`src/rtl/accumulator.sv`:
```
// Free-running unsigned wrap-around accumulator with per-cycle carry and sticky overflow.
// Plain ports in fixed positional order so legacy 4-port instantiations (in, out, clk, reset) still bind.
module accumulator #(
    parameter int WIDTH = 16
) (
    input  logic [WIDTH-1:0] in,
    output logic [WIDTH-1:0] out,
    input  logic             clk,
    input  logic             reset,
    output logic             carry,
    output logic             ovf
);
    logic [WIDTH:0] sum;

    // One extra bit catches the carry-out of the WIDTH-bit add.
    assign sum = {1'b0, out} + {1'b0, in};

    always_ff @(posedge clk or negedge reset) begin
        if (!reset) begin
            out   <= '0;
            carry <= 1'b0;
            ovf   <= 1'b0;
        end else begin
            out   <= sum[WIDTH-1:0];
            carry <= sum[WIDTH];
            ovf   <= ovf | sum[WIDTH];
        end
    end
endmodule

```
`config.mk`:
```
export PLATFORM = ihp-sg13g2
export DESIGN_NAME = accumulator
export DESIGN_NICKNAME = d
export VERILOG_FILES = /design/src/rtl/accumulator.sv
export SDC_FILE = /design/constraint.sdc
export NUM_CORES = 1
export LEC_CHECK = 0
export ABC_CLOCK_PERIOD_IN_PS = 1700
export BUFFER_PORTS_ARGS = -buffer_cell sg13g2_buf_4
export CAP_MARGIN = 20
export CORE_MARGIN = 22
export CORE_UTILIZATION = 49
export DETAILED_ROUTE_END_ITERATION = 8
export MAX_ROUTING_LAYER = Metal4
export PLACE_DENSITY = 0.84
export SETUP_SLACK_MARGIN = 0.02
export SLEW_MARGIN = 40
export SYNTH_ARGS = -nofsm -noshare
export SYNTH_HDL_FRONTEND = slang
export SYNTH_SLANG_ARGS = --single-unit
```
`constraint.sdc`:
```
create_clock -name clk -period 1.7 [get_ports clk]
set_clock_uncertainty 0.1 [all_clocks]
set_input_delay 0.255 -clock clk [delete_from_list [all_inputs] [get_ports clk]]
set_output_delay 0.255 -clock clk [all_outputs]
set_load 0.01 [all_outputs]
```
# ---- Yosys cells after proc, flatten, opt, wreduce, memory -nomap -nowiden
# Cells that the tools add are included.
dict set report classes {
  n_addsub 1
  n_bitwise 1
}
# operator n
set op_table {}
lappend op_table {{adder 16 x 16 -> 17 bit} 1}
lappend op_table {{OR 1 bit} 1}
dict set report word_totals {
  ff_bits 18
  out_inout_bits 18
}

# ---- Logic depth before layout (Yosys ltp)
# Gate-level depths: netlist of run 1.
dict set report logic_depth {
  depth_word 2
  mapped_depth 9
}

# ---- Worst setup path before layout of run 1
# No wires, ideal clock.
dict set report synth_path {
  kind {reg2reg}
  from {reg out[8]}
  to {reg out[15]}
  setup_ns 0.120
  arrival_time_ns 1.387
  required_ns 1.480
  path_slack_ns 0.093
  stages_incl_launch_ff 9
  synth_period_minus_slack_ns 1.607
  cell_sequence {dfrbpq_1 xnor2_1 nor4_2 and3_1 a22oi_1 and3_1 nor4_2 a21o_1 and4_1}
}
dict set report synth_via {
  elab_chain_len 1
}
# element line
set synth_lines {}
lappend synth_lines {{start: declaration} 7} ;# output logic [WIDTH-1:0] out,
lappend synth_lines {{start signal: assignment} 24} ;# out <= sum[WIDTH-1:0];
lappend synth_lines {{adder 16 x 16 -> 17 bit} 16} ;# assign sum = {1'b0, out} + {1'b0, in};
lappend synth_lines {{via sum[15]} 13} ;# logic [WIDTH:0] sum;
# The timed path passes the listed nets, and every way through them passes these cells.

# ---- Final worst setup path of run 1
dict set report layout_path {
  from {reg out[10]}
  to {reg out[15]}
}
# The elaborated chain is that of the path after synthesis.

==> results, run 1 <==
- The run finished with clean final reports.
- Data on the critical path is required at its endpoint by 1.68 ns.
- The count of boundary I/O pins is 36.
- For this run, global-route usage on Metal3 was measured as 8.05%.
- The clock insertion delay at the later pin of the skew report is 0.20 ns.
- Summed over all failing endpoints, the final setup total negative slack is 0 ns.
- The layer with the highest usage is Metal2.
- The first-pass detailed-route iteration total is 4.
- The final number of setup-violating endpoints is 0.
- In this run the tightest slew margin relative to its limit is 91.2%.
- The number of nets in the synthesized netlist is 167.
- The post-route clock period utilization is 95.7%.
- In the post-synthesis netlist, the cell with the most instances is sg13g2_xnor2_1.
- Relative to the synthesized area, the layout overhead comes to 38.5%.
- The worst hold-check path type is in2reg.
- The x dimension of the die is 112 um.
- The sequential fraction of the synthesis area is 39.1%.
- The tool flagged a number of max-cap violations equal to 0.
- The portion of synthesized cell area occupied by the leading cell type is 39.1%.
- TritonCTS built the clock tree.
- The hold-fix buffer count after cts is 0.
- At the end of routability-driven placement, the weighted congestion stood at 0.646.
- In the global route stage, Metal4 resource usage came out at 0%.
- Setup repair after global routing could not meet its margin everywhere.
- For this run the aggregate overflow at the end of global routing stands at 0.
- The area of the die is 0.0125 mm2.
- The vias per cell is 5.95.
- The final count of pins violating max slew came to 0.
- The initial antenna violation count was 0.
- STA classifies the critical path endpoint as a flip-flop.
- The number of endpoints with negative hold slack in the final report is 0.
- The tree built by TritonCTS fans out to 18 sinks.
- The total of flip-flops plus latches after synthesis is 18.
- After layout, the minimum clock period comes to 1.63 ns.
- By area the synthesized netlist is led by sg13g2_dfrbpq_1 (39%), sg13g2_xnor2_1 (16%), sg13g2_a21oi_1 (5.6%).
- At the end of the flow, the number of nets in the layout was 240.
- For this run, the total global-route usage over all layers was measured as 7.80%.
- The worst setup path is launched from a flip-flop.
- The post-detailed-placement half-perimeter wirelength is 3920 um.
- The commonest cells after synthesis are sg13g2_xnor2_1 (25), sg13g2_dfrbpq_1 (18), sg13g2_nand2_1 (15), sg13g2_a21oi_1 (14), sg13g2_nor2_1 (14).
- The worst-margin pin slew is 0.222 ns.
- For this design the static power due to leakage is 99.1 nW.
- 0 antenna diodes ended up in the layout.
- After floorplanning, the core was divided into 17 placement rows.
- Global routing used 15.3% of the available Metal2 tracks.
- The number of remaining DRC errors is 0.
- After filler insertion, the fill cell instance count of the layout stands at 209.
- The max-fanout violation count is 0.
- The detailed router's first-iteration violation count is 146.
- Based on the critical path, the design can be clocked at up to 614 MHz.
- The count of synthesis-stage warnings from yosys is 1.
- The first global-routing pass estimated 7700 um of wire.
- The post-synthesis cell type with the largest combined area is sg13g2_dfrbpq_1.
- In this run the register-to-register setup slack is 0.07 ns.
- Among cell families on the critical path, the largest total delay comes from simple AND/OR/NAND/NOR gates.
- The arrival time at the worst endpoint is 1.61 ns.
- Dividing total power by cell area gives a power density of 810 mW/mm2.
- The worst voltage drop across the vdd grid is 8.11 mV.
- The area of the core is 0.00435 mm2.
- On the final layout, the worst hold slack is 0.110 ns.
- In this run the critical register-to-register path is captured at out[15].
- Counting distinct cell types in the post-synthesis netlist gives 23.
- In this run the deepest clock path goes through 2 buffers.
- In this run the vertical extent of the chip is 112 um.
- In this run the worst path has a maximum fanout of 5.
- The signal on the critical path passes through xnor2_1 > nor4_2 > and3_1 > a22oi_1 > and3_1 > nor4_2 > buf_2 > o21ai_1 > and4_1.
- After clock tree synthesis, the clock-pin slew on the worst setup and hold paths is 0.06 ns.
- The average footprint of a synthesized cell is 15.1 um2.
- On the worst path, the slowest cell contributes a delay of 0.23 ns.
- The H-tree was split into 2 levels.
- The flow inserted 0 tap cells.
- The cell area after synthesis is 0.00225 mm2.
- Counting cells, the worst reg-to-reg path comes to 9.
- The clock root buffer master is sg13g2_buf_2.
- Total power for the finished layout comes to 2.53 mW.
- The number of cells traversed by the worst hold path is 2.
- The slowest stage of the critical path is the sg13g2_nor4_2 cell.
- The start point of the worst hold path is in[0].
- The worst path meets setup with 0.0724 ns of slack.
- The capture endpoint of the worst hold path is out[0].
- The most used flip-flop cell after synthesis is sg13g2_dfrbpq_1.
- The worst setup path is of the reg2reg kind.
- The wire length after detailed routing is 5020 um.
- The starting utilization of the core area is 51.8%.
- The reg-to-reg critical path startpoint is out[10].
- Of the cells placed in the final design, the portion with a size suffix greater than 1 is 28.8%.
- The count of nets left with antenna violations after detail routing is 0.
- The post-placement setup slack is -0.102 ns.
- The number of clock buffers added by TritonCTS is 5.
- The total of buffers placed on input and output ports is 35.
- Dividing the detail-routed wire length by the instance count gives 22.6 um.
- Counting every instance in the synthesized netlist gives 149.
- The worst path buffer plus inverter count is 1.
- The via count of the first global-routing pass came to 1254.
- The pin count of the biggest net entering global routing is 9.
- The routed layout has 1322 vias.
-- area by class of cell --
class                   instances  area, um2  area share (%)
inverters                       6       32.7            1.05
clock inverters                 2       10.9           0.349
multi-input cells             125       1390            44.5
repair buffers                 66        749            24.0
flip-flops and latches         18        894            28.7
clock buffers                   5       45.4            1.45
-- cells in the final DEF (no fill, tap or decap), types with 4 or more instances in the layout --
cell,Yosys,final
sg13g2_buf_4,0,36
sg13g2_dfrbpq_1,18,11
sg13g2_and3_1,4,4
sg13g2_a21oi_2,0,4
sg13g2_nand2b_1,4,4
sg13g2_buf_2,0,10
sg13g2_nand3_1,5,5
sg13g2_o21ai_1,8,8
sg13g2_a21oi_1,14,10
sg13g2_nor2_1,14,13
sg13g2_dfrbpq_2,0,7
sg13g2_xor2_1,5,5
sg13g2_or2_1,4,4
sg13g2_xnor2_1,25,25
sg13g2_nand2_1,15,14
sg13g2_inv_1,6,8
sg13g2_buf_1,0,25
-- worst max path at each step --
stage	endpoint	slack, ns	startpoint	cells past startpoint
global placement	out[11]	0.03	in[6]	11
global route	out[13]	-0.06	out[5]	10
finish	out[15]	0.07	out[10]	9
floorplan	out[15]	0.09	out[8]	8
CTS	out[15]	0.05	out[8]	11
detailed placement	out[15]	-0.10	in[6]	11
-- where the power goes --
group          total (mW)  internal, mW  switching (mW)
logic                1.32         0.715           0.608
clock network       0.161        0.0621          0.0984
registers            1.05         0.903           0.143
-- state kept, by name (all words and copies together), names as in the netlist --
register  cells
ovf           1
carry         1
out          16
-- per-stage QoR --
step / area, um2 / cells / utilization [%]
finish: 3120 / 222 / 71.8
global route: 3120 / 222 / 71.8
CTS: 2980 / 212 / 68.5
detailed placement: 2910 / 204 / 66.9
global placement: 2910 / 204 / 66.9
floorplan: 2250 / 149 / -
-- logic make-up (layout without fill, tap and decap cells) --
| family | count (synthesis) | after routing | share of synthesized area, % |
|---|---|---|---|
| compound gates | 31 | 31 | 13.9 |
| xor+xnor | 30 | 30 | 19.3 |
| buf+inv | 6 | 79 | 1.45 |
| flops | 18 | 18 | 39.1 |
| simple gates | 64 | 64 | 26.2 |
-- per-layer routing --
layer / wire [um] / up-vias
Metal5: 0 / -
Metal4: 396 / 0
Metal3: 1970 / 65
Metal2: 2640 / 581
Metal1: - / 676
-- repair_timing --
action                                  in CTS  in global routing
gates resized for setup                      1                 20
endpoints found under the hold margin        0                  0
pin swaps                                    1                 22
endpoints found under the setup margin       3                  7
setup buffers                                1                 10
cloned                                       0                  0
Note: power is estimated with default switching activity, not from simulation.
==> run 2: changes to the inputs <==
- PLACE_DENSITY: 0.84 -> 0.78
==> results, run 2 (synthesis results as in run 1) <==
- The largest registers in the layout are out (16), carry (1), ovf (1).
- The area of the die came to 0.0125 mm2 (unchanged).
- The post-route clock period utilization is 94.0% (-1.7 points).
- The worst-margin pin slew is 0.239 ns (+0.0174 ns).
- In the layout the commonest cells are sg13g2_buf_4 (35), sg13g2_xnor2_1 (25), sg13g2_buf_1 (19).
- The number of endpoints with negative hold slack in the final report was 0 (unchanged).
- The post-layout net count came to 235 (-2.1%).
- The category of the critical setup timing path is reg2reg.
- The clock share of power came to 6.3% (about the same).
- The clock-pin slew reported for the worst setup and hold paths after clock tree synthesis came to 0.06 ns (about the same).
- The launching element type of the critical path is a flip-flop.
- The via count of the first global-routing pass is 1251 (-0.24%).
- The worst-case reg-to-reg path depth is 9 (unchanged).
- The power after layout was 2.51 mW (-0.92%).
- The overflow left after global routing is 0 (unchanged).
- The relative contribution of sequential cells to total power is 41.6% (+0.2 points).
- The total of buffers placed on input and output ports is 35 (unchanged).
- The worst voltage drop across the vdd grid is 5.64 mV (-30%).
- The post-detailed-placement half-perimeter wirelength is 4020 um (+2.4%).
- The arrival time at the worst endpoint is 1.59 ns (-0.02 ns).
- The number of remaining DRC errors came to 0 (unchanged).
- The startpoint identified for the worst register-to-register timing path is out[8].
- The worst hold path belongs to the class in2reg.
- The max-cap check violation count is 0 (unchanged).
- The flip-flop count of the largest register, all copies and words added is 16 (unchanged).
- The slack of the worst reg-to-reg path is 0.10 ns (+0.03 ns).
- The time the final worst path needs with I/O delays and setup is 1.60 ns (-0.0294 ns).
- In this run the worst setup path begins at out[8].
- The number of clock sinks seen by CTS is 18 (unchanged).
- The vias per cell is 5.75 (-3.4%).
- The library cell used most frequently in the layout, excluding fill and tap cells, is sg13g2_buf_4.
- The final number of setup-violating endpoints is 0 (unchanged).
- The die outline height was 112 um (unchanged).
- The power density normalized to cell area is 814 mW/mm2 (+0.48%).
- The initial antenna violation count is 0 (unchanged).
- The number of levels in the clock H-tree was 2 (unchanged).
- The count of boundary I/O pins is 36 (unchanged).
- The max-fanout violation count is 0 (unchanged).
- The first-pass detailed-route iteration total is 4 (unchanged).
- The worst hold-check slack is 0.104 ns (-0.00587 ns).
- The hold-fix buffer count after cts came to 0 (unchanged).
- The worst endpoint required time is 1.69 ns (about the same).
- The routed length per instance came to 22.7 um (+0.55%).
- The area of the core is 0.00435 mm2 (unchanged).
- The power spent charging and discharging nets is 0.848 mW (-0.21%).
- Compared with the post-synthesis result, the final layout area differs by 36.6%.
- The final count of pins violating max slew was 0 (unchanged).
- The count of nets left with antenna violations after detail routing is 0 (unchanged).
- The wire length of the first global-routing pass was 7780 um (+1.0%).
- The global placer's final weighted congestion came to 0.678 (+5.0%).
- The maximum net fanout on the critical path is 4 (-1).
- out holds more flip-flops than any other register.
- The run finished with clean final reports.
- The detailed router's first-iteration violation count is 50 (-66%).
- The fraction of final layout cells sized beyond drive strength 1 is 28.1% (-0.72 points).
- Setup repair after global routing could not meet its margin everywhere.
- The achievable clock frequency is 626 MHz (+1.8%).
- The pin count of the biggest net entering global routing is 9 (unchanged).
- The number of placement rows is 17 (unchanged).
- The critical path capture point type is a flip-flop.
- The total routing usage reported by global routing was 7.92% (+0.12 points).
- The total via count in the routed design was 1248 (-5.6%).
- In this run the clock root is driven by a sg13g2_buf_2.
- The reported leakage power is 99.8 nW (+0.70%).
- The internal power summed over all cells was 1.66 mW (-1.3%).
- The share of total power consumed by net switching is 33.8% (+0.24 points).
- The termination of the worst setup path is out[15].
- The well-tap cell count is 0 (unchanged).
- The wire length after detailed routing came to 4930 um (-1.7%).
- The clock buffer count from CTS is 5 (unchanged).
- The x dimension of the die was 112 um (unchanged).
- The clock insertion delay at the later pin of the skew report is 0.20 ns (about the same).
- The starting utilization of the core area was 51.8% (unchanged).
- The capture point of the worst reg-to-reg path is out[15].
- The combinational share of power was 52.1% (-0.2 points).
- The antenna diode count is 0 (unchanged).
- The normalized max-slew margin is 90.5% (-0.69 points).
- The clock tree from TritonCTS is done.
- The maximum count of clock buffers along a single path is 2 (unchanged).
## run 2: cell types whose count changed in the layout (fill, tap and decap cells not counted), sizes merged
cell	delta
buf	-5
## run 2: timing repair
action                     CTS  global route
setup buffers                0             7
resized for setup            0            16
setup endpoints to repair    0             7
## run 2: metal layers
layer	wire [um]	vias to the layer above	share of wire [%]	track usage, %
Metal1	-	663	-	-
Metal2	2920	558	59	15.9
Metal3	1900	27	39	7.79
Metal4	106	0	2.2	0.155
Metal5	0	-	0	-
## run 2: worst max-delay path, cell delays in order, from the launching register on
cell and delay, ns:
sg13g2_dfrbpq_2 0.21, sg13g2_xnor2_1 0.12, sg13g2_nor4_2 0.22, sg13g2_and3_1 0.17, sg13g2_a22oi_1 0.10, sg13g2_and3_1 0.12, sg13g2_nor4_2 0.18, sg13g2_buf_2 0.13
sg13g2_o21ai_1 0.05, sg13g2_and4_1 0.09
## run 2: layout make-up
type / instances / area (um2)
Clock inverter: 2 / 10.9
Sequential cell: 18 / 887
Clock buffer: 5 / 45.4
Inverter: 6 / 32.7
Fill cell: 219 / 1270
Timing Repair Buffer: 61 / 709
Multi-Input combinational cell: 125 / 1390
## run 2: power by group through the flow
stage	Sequential, mW	Clock, mW	Combinational, mW
2_1_floorplan	1.07	0	0.649
3_5_place_dp	1.05	0	1.20
4_1_cts	1.04	0.163	1.21
3_3_place_gp	1.04	0	1.15
5_1_grt	1.06	0.177	1.43
6_report	1.04	0.159	1.30
## run 2: per-stage QoR
stage | setup TNS (ns) | cell area (um2) | std cells | util (%) | setup slack (ns)
after floorplan | 0 | 2250 | 149 | - | 0.0930
final | 0 | 3080 | 217 | 70.8 | 0.102
after global placement | 0 | 2900 | 203 | 66.7 | 0.0267
after detailed placement | -0.0608 | 2900 | 203 | 66.7 | -0.0329
after global routing | -0.00569 | 3080 | 217 | 70.8 | -0.00569
after CTS | 0 | 2960 | 210 | 68.0 | 0.0248
## run 2: worst min path at each step
stage | startpoint | endpoint | slack [ns] | depth (start not counted)
3_5_place_dp | ovf | ovf | 0.18 | 2
6_report | in[0] | out[0] | 0.10 | 2
3_3_place_gp | ovf | ovf | 0.17 | 2
2_1_floorplan | ovf | ovf | 0.18 | 2
5_1_grt | in[0] | out[0] | 0.1 | 2
4_1_cts | in[0] | out[0] | 0.1 | 2
==> run 3: changes to the inputs <==
--- a/config.mk
+++ b/config.mk
@@ -7,3 +7,2 @@
 export LEC_CHECK = 0
-export ABC_CLOCK_PERIOD_IN_PS = 1700
 export BUFFER_PORTS_ARGS = -buffer_cell sg13g2_buf_4
==> constraint.sdc (replaced) <==
create_clock -name clk -period 1.7 [get_ports clk]
set_clock_uncertainty 0.1 [all_clocks]
set_input_delay 0.34 -clock clk [delete_from_list [all_inputs] [get_ports clk]]
set_output_delay 0.34 -clock clk [all_outputs]
set_load 0.01 [all_outputs]
==> results, run 3 (synthesis results as in run 1) <==
- The run finished with clean final reports.
- The count of nets left with antenna violations after detail routing is 0 (unchanged).
- The number of clock sinks seen by CTS is 18 (unchanged).
- The count of boundary I/O pins is 36 (unchanged).
- The overflow left after global routing is 0 (unchanged).
- The post-detailed-placement half-perimeter wirelength is 4160 um (+3.5%).
- The final number of setup-violating endpoints is 0 (unchanged).
- The sum of Metal4 wire segment lengths after detailed routing is 249 um (+130%).
- The clock insertion delay at the later pin of the skew report was 0.19 ns (about the same).
- In the layout the commonest cells are sg13g2_buf_1 (36), sg13g2_buf_4 (35), sg13g2_xnor2_1 (25).
- The time the final worst path needs with I/O delays and setup came to 1.65 ns (+0.0541 ns).
- The achievable clock frequency is 605 MHz (-3.3%).
- In the final layout, the registers with the most flip-flops are out (16), carry (1), ovf (1).
- The arrival time at the worst endpoint is 1.62 ns (+0.03 ns).
- The fraction of final layout cells sized beyond drive strength 1 was 25.2% (-2.9 points).
- The clock buffer count from CTS was 5 (unchanged).
- The post-layout net count is 248 (+5.5%).
- The via count of the first global-routing pass came to 1239 (-0.96%).
- The x dimension of the die was 112 um (unchanged).
- The cell area reported after detailed placement came to 0.00298 mm2 (+2.8%).
- The starting utilization of the core area is 51.8% (unchanged).
- The wire length on Metal3 is 1860 um (-2.3%).
- The slack of the worst reg-to-reg path came to 0.06 ns (-0.04 ns).
- The aggregate negative setup slack is 0 ns (unchanged).
- The die outline height is 112 um (unchanged).
- The cell sitting at the root of the clock tree is a sg13g2_buf_2.
- The worst path buffer plus inverter count is 1 (unchanged).
- The detailed router's first-iteration violation count is 122 (+140%).
- The normalized max-slew margin came to 90.6% (+0.13 points).
- STA classifies the critical path endpoint as a flip-flop.
- The total routing usage reported by global routing is 7.96% (+0.047 points).
- TritonCTS built the clock tree.
- The routed length on Metal2 is 2930 um (+0.51%).
- The biggest cell delay along the critical path is 0.23 ns (about the same).
- The final count of pins violating max slew is 0 (unchanged).
- Setup repair after global routing could not meet its margin everywhere.
- The post-route clock period utilization came to 97.2% (+3.2 points).
- The number of placement rows is 17 (unchanged).
- Relative to the synthesized area, the layout overhead comes to 40.0%.
- The maximum net fanout on the critical path is 6 (+2).
- The register bank with the most flops is out.
- The number of levels in the clock H-tree came to 2 (unchanged).
- The number of remaining DRC errors is 0 (unchanged).
- The area of the die came to 0.0125 mm2 (unchanged).
- The leading cell type in the layout, fill and taps excluded is sg13g2_buf_1.
- The signal on the critical path passes through buf_4 > xnor2_1 > nor4_2 > and3_1 > a22oi_1 > and3_1 > nor4_2 > a21o_1 > and4_1.
- The first-pass detailed-route iteration total came to 4 (unchanged).
- The category of the critical setup timing path is in2reg.
- The power spent charging and discharging nets is 0.849 mW (+0.19%).
- The number of endpoints with negative hold slack in the final report is 0 (unchanged).
- On the critical path, the stage with the largest delay is an instance of sg13g2_nor4_2.
- The setup slack after layout is 0.0478 ns (-0.0541 ns).
- The initial antenna violation count was 0 (unchanged).
- The total of buffers placed on input and output ports was 35 (unchanged).
- The flip-flop count of the largest register, all copies and words added is 16 (unchanged).
- The well-tap cell count came to 0 (unchanged).
- The wire length of the first global-routing pass is 7900 um (+1.6%).
- The clock share of power is 6.0% (-0.3 points).
- The worst voltage drop across the vdd grid is 5.10 mV (-9.5%).
- The routed length per instance is 21.9 um (-3.4%).
- The internal power summed over all cells is 1.67 mW (+0.96%).
- The worst-margin pin slew is 0.236 ns (-0.00334 ns).
- The clock-pin slew reported for the worst setup and hold paths after clock tree synthesis is 0.06 ns (about the same).
- The max-fanout violation count is 0 (unchanged).
- The worst hold-check path type is reg2reg.
- The share of total power consumed by net switching was 33.7% (-0.17 points).
- The global placer's final weighted congestion came to 0.641 (-5.4%).
- The antenna diode count is 0 (unchanged).
- The worst endpoint required time is 1.67 ns (-0.02 ns).
- The total via count in the routed design was 1312 (+5.1%).
- The max-cap check violation count came to 0 (unchanged).
- The relative contribution of sequential cells to total power is 42.4% (+0.8 points).
- The post-route cell area was 0.00316 mm2 (+2.5%).
- The power density normalized to cell area came to 800 mW/mm2 (-1.8%).
- The post-placement setup slack was -0.174 ns (-0.142 ns).
- The reported leakage power is 97.3 nW (-2.5%).
- The cell family contributing the most delay on the critical path is simple AND/OR/NAND/NOR gates.
- The combinational share of power is 51.5% (-0.6 points).
- The area of the core came to 0.00435 mm2 (unchanged).
- The wire length after detailed routing came to 5050 um (+2.4%).
- The maximum count of clock buffers along a single path was 2 (unchanged).
- The launching element type of the critical path is a primary input.
- The pin count of the biggest net entering global routing is 9 (unchanged).
- The vias per cell is 5.70 (-0.81%).
run 3: routing by layer:
metal   vias up  track usage, %  part of all wire, %
Metal5        -               -                    0
Metal2      564            16.5                   58
Metal1      696               -                    -
Metal3       52            7.44                   37
Metal4        0           0.117                  4.9
run 3: power by group through the flow:
stage	combinational [mW]	sequential [mW]	clock, mW
2_1_floorplan	0.649	1.07	0
3_3_place_gp	1.15	1.05	0
3_5_place_dp	1.21	1.07	0
4_1_cts	1.22	1.06	0.157
5_1_grt	1.43	1.10	0.170
6_report	1.30	1.07	0.152
run 3: worst paths after layout:
check                      cells after the start       to     from
max                                            9  out[15]    in[8]
min                                            1   out[0]   out[0]
max reg2reg                                    8  out[15]  out[10]
min reg2reg                                    1   out[0]   out[0]
max in group asynchronous                      2  out[10]    reset
min in group asynchronous                      1  out[14]    reset
run 3: stage by stage:
stage	util, %	instances	total power [mW]	hold slack, ns
floorplan	-	149	1.72	0.184
global placement	68.5	214	2.20	0.175
detailed placement	68.5	214	2.27	0.198
CTS	70.0	221	2.44	0.211
global route	72.5	230	2.70	0.208
finish	72.5	230	2.52	0.197
run 3: timing repair:
action	in CTS	in global routing
pin swaps	1	14
setup buffers	0	9
hold endpoints to repair	0	0
endpoints found under the setup margin	2	7
gates resized for setup	2	13
hold buffers	0	0
run 3: cell type report:
cell class | instances | area, um2
clock inverters | 2 | 10.9
multi-input cells | 125 | 1380
repair buffers | 74 | 797
flip-flops and latches | 18 | 894
inverters | 6 | 32.7
fillers | 198 | 1190
clock buffers | 5 | 45.4
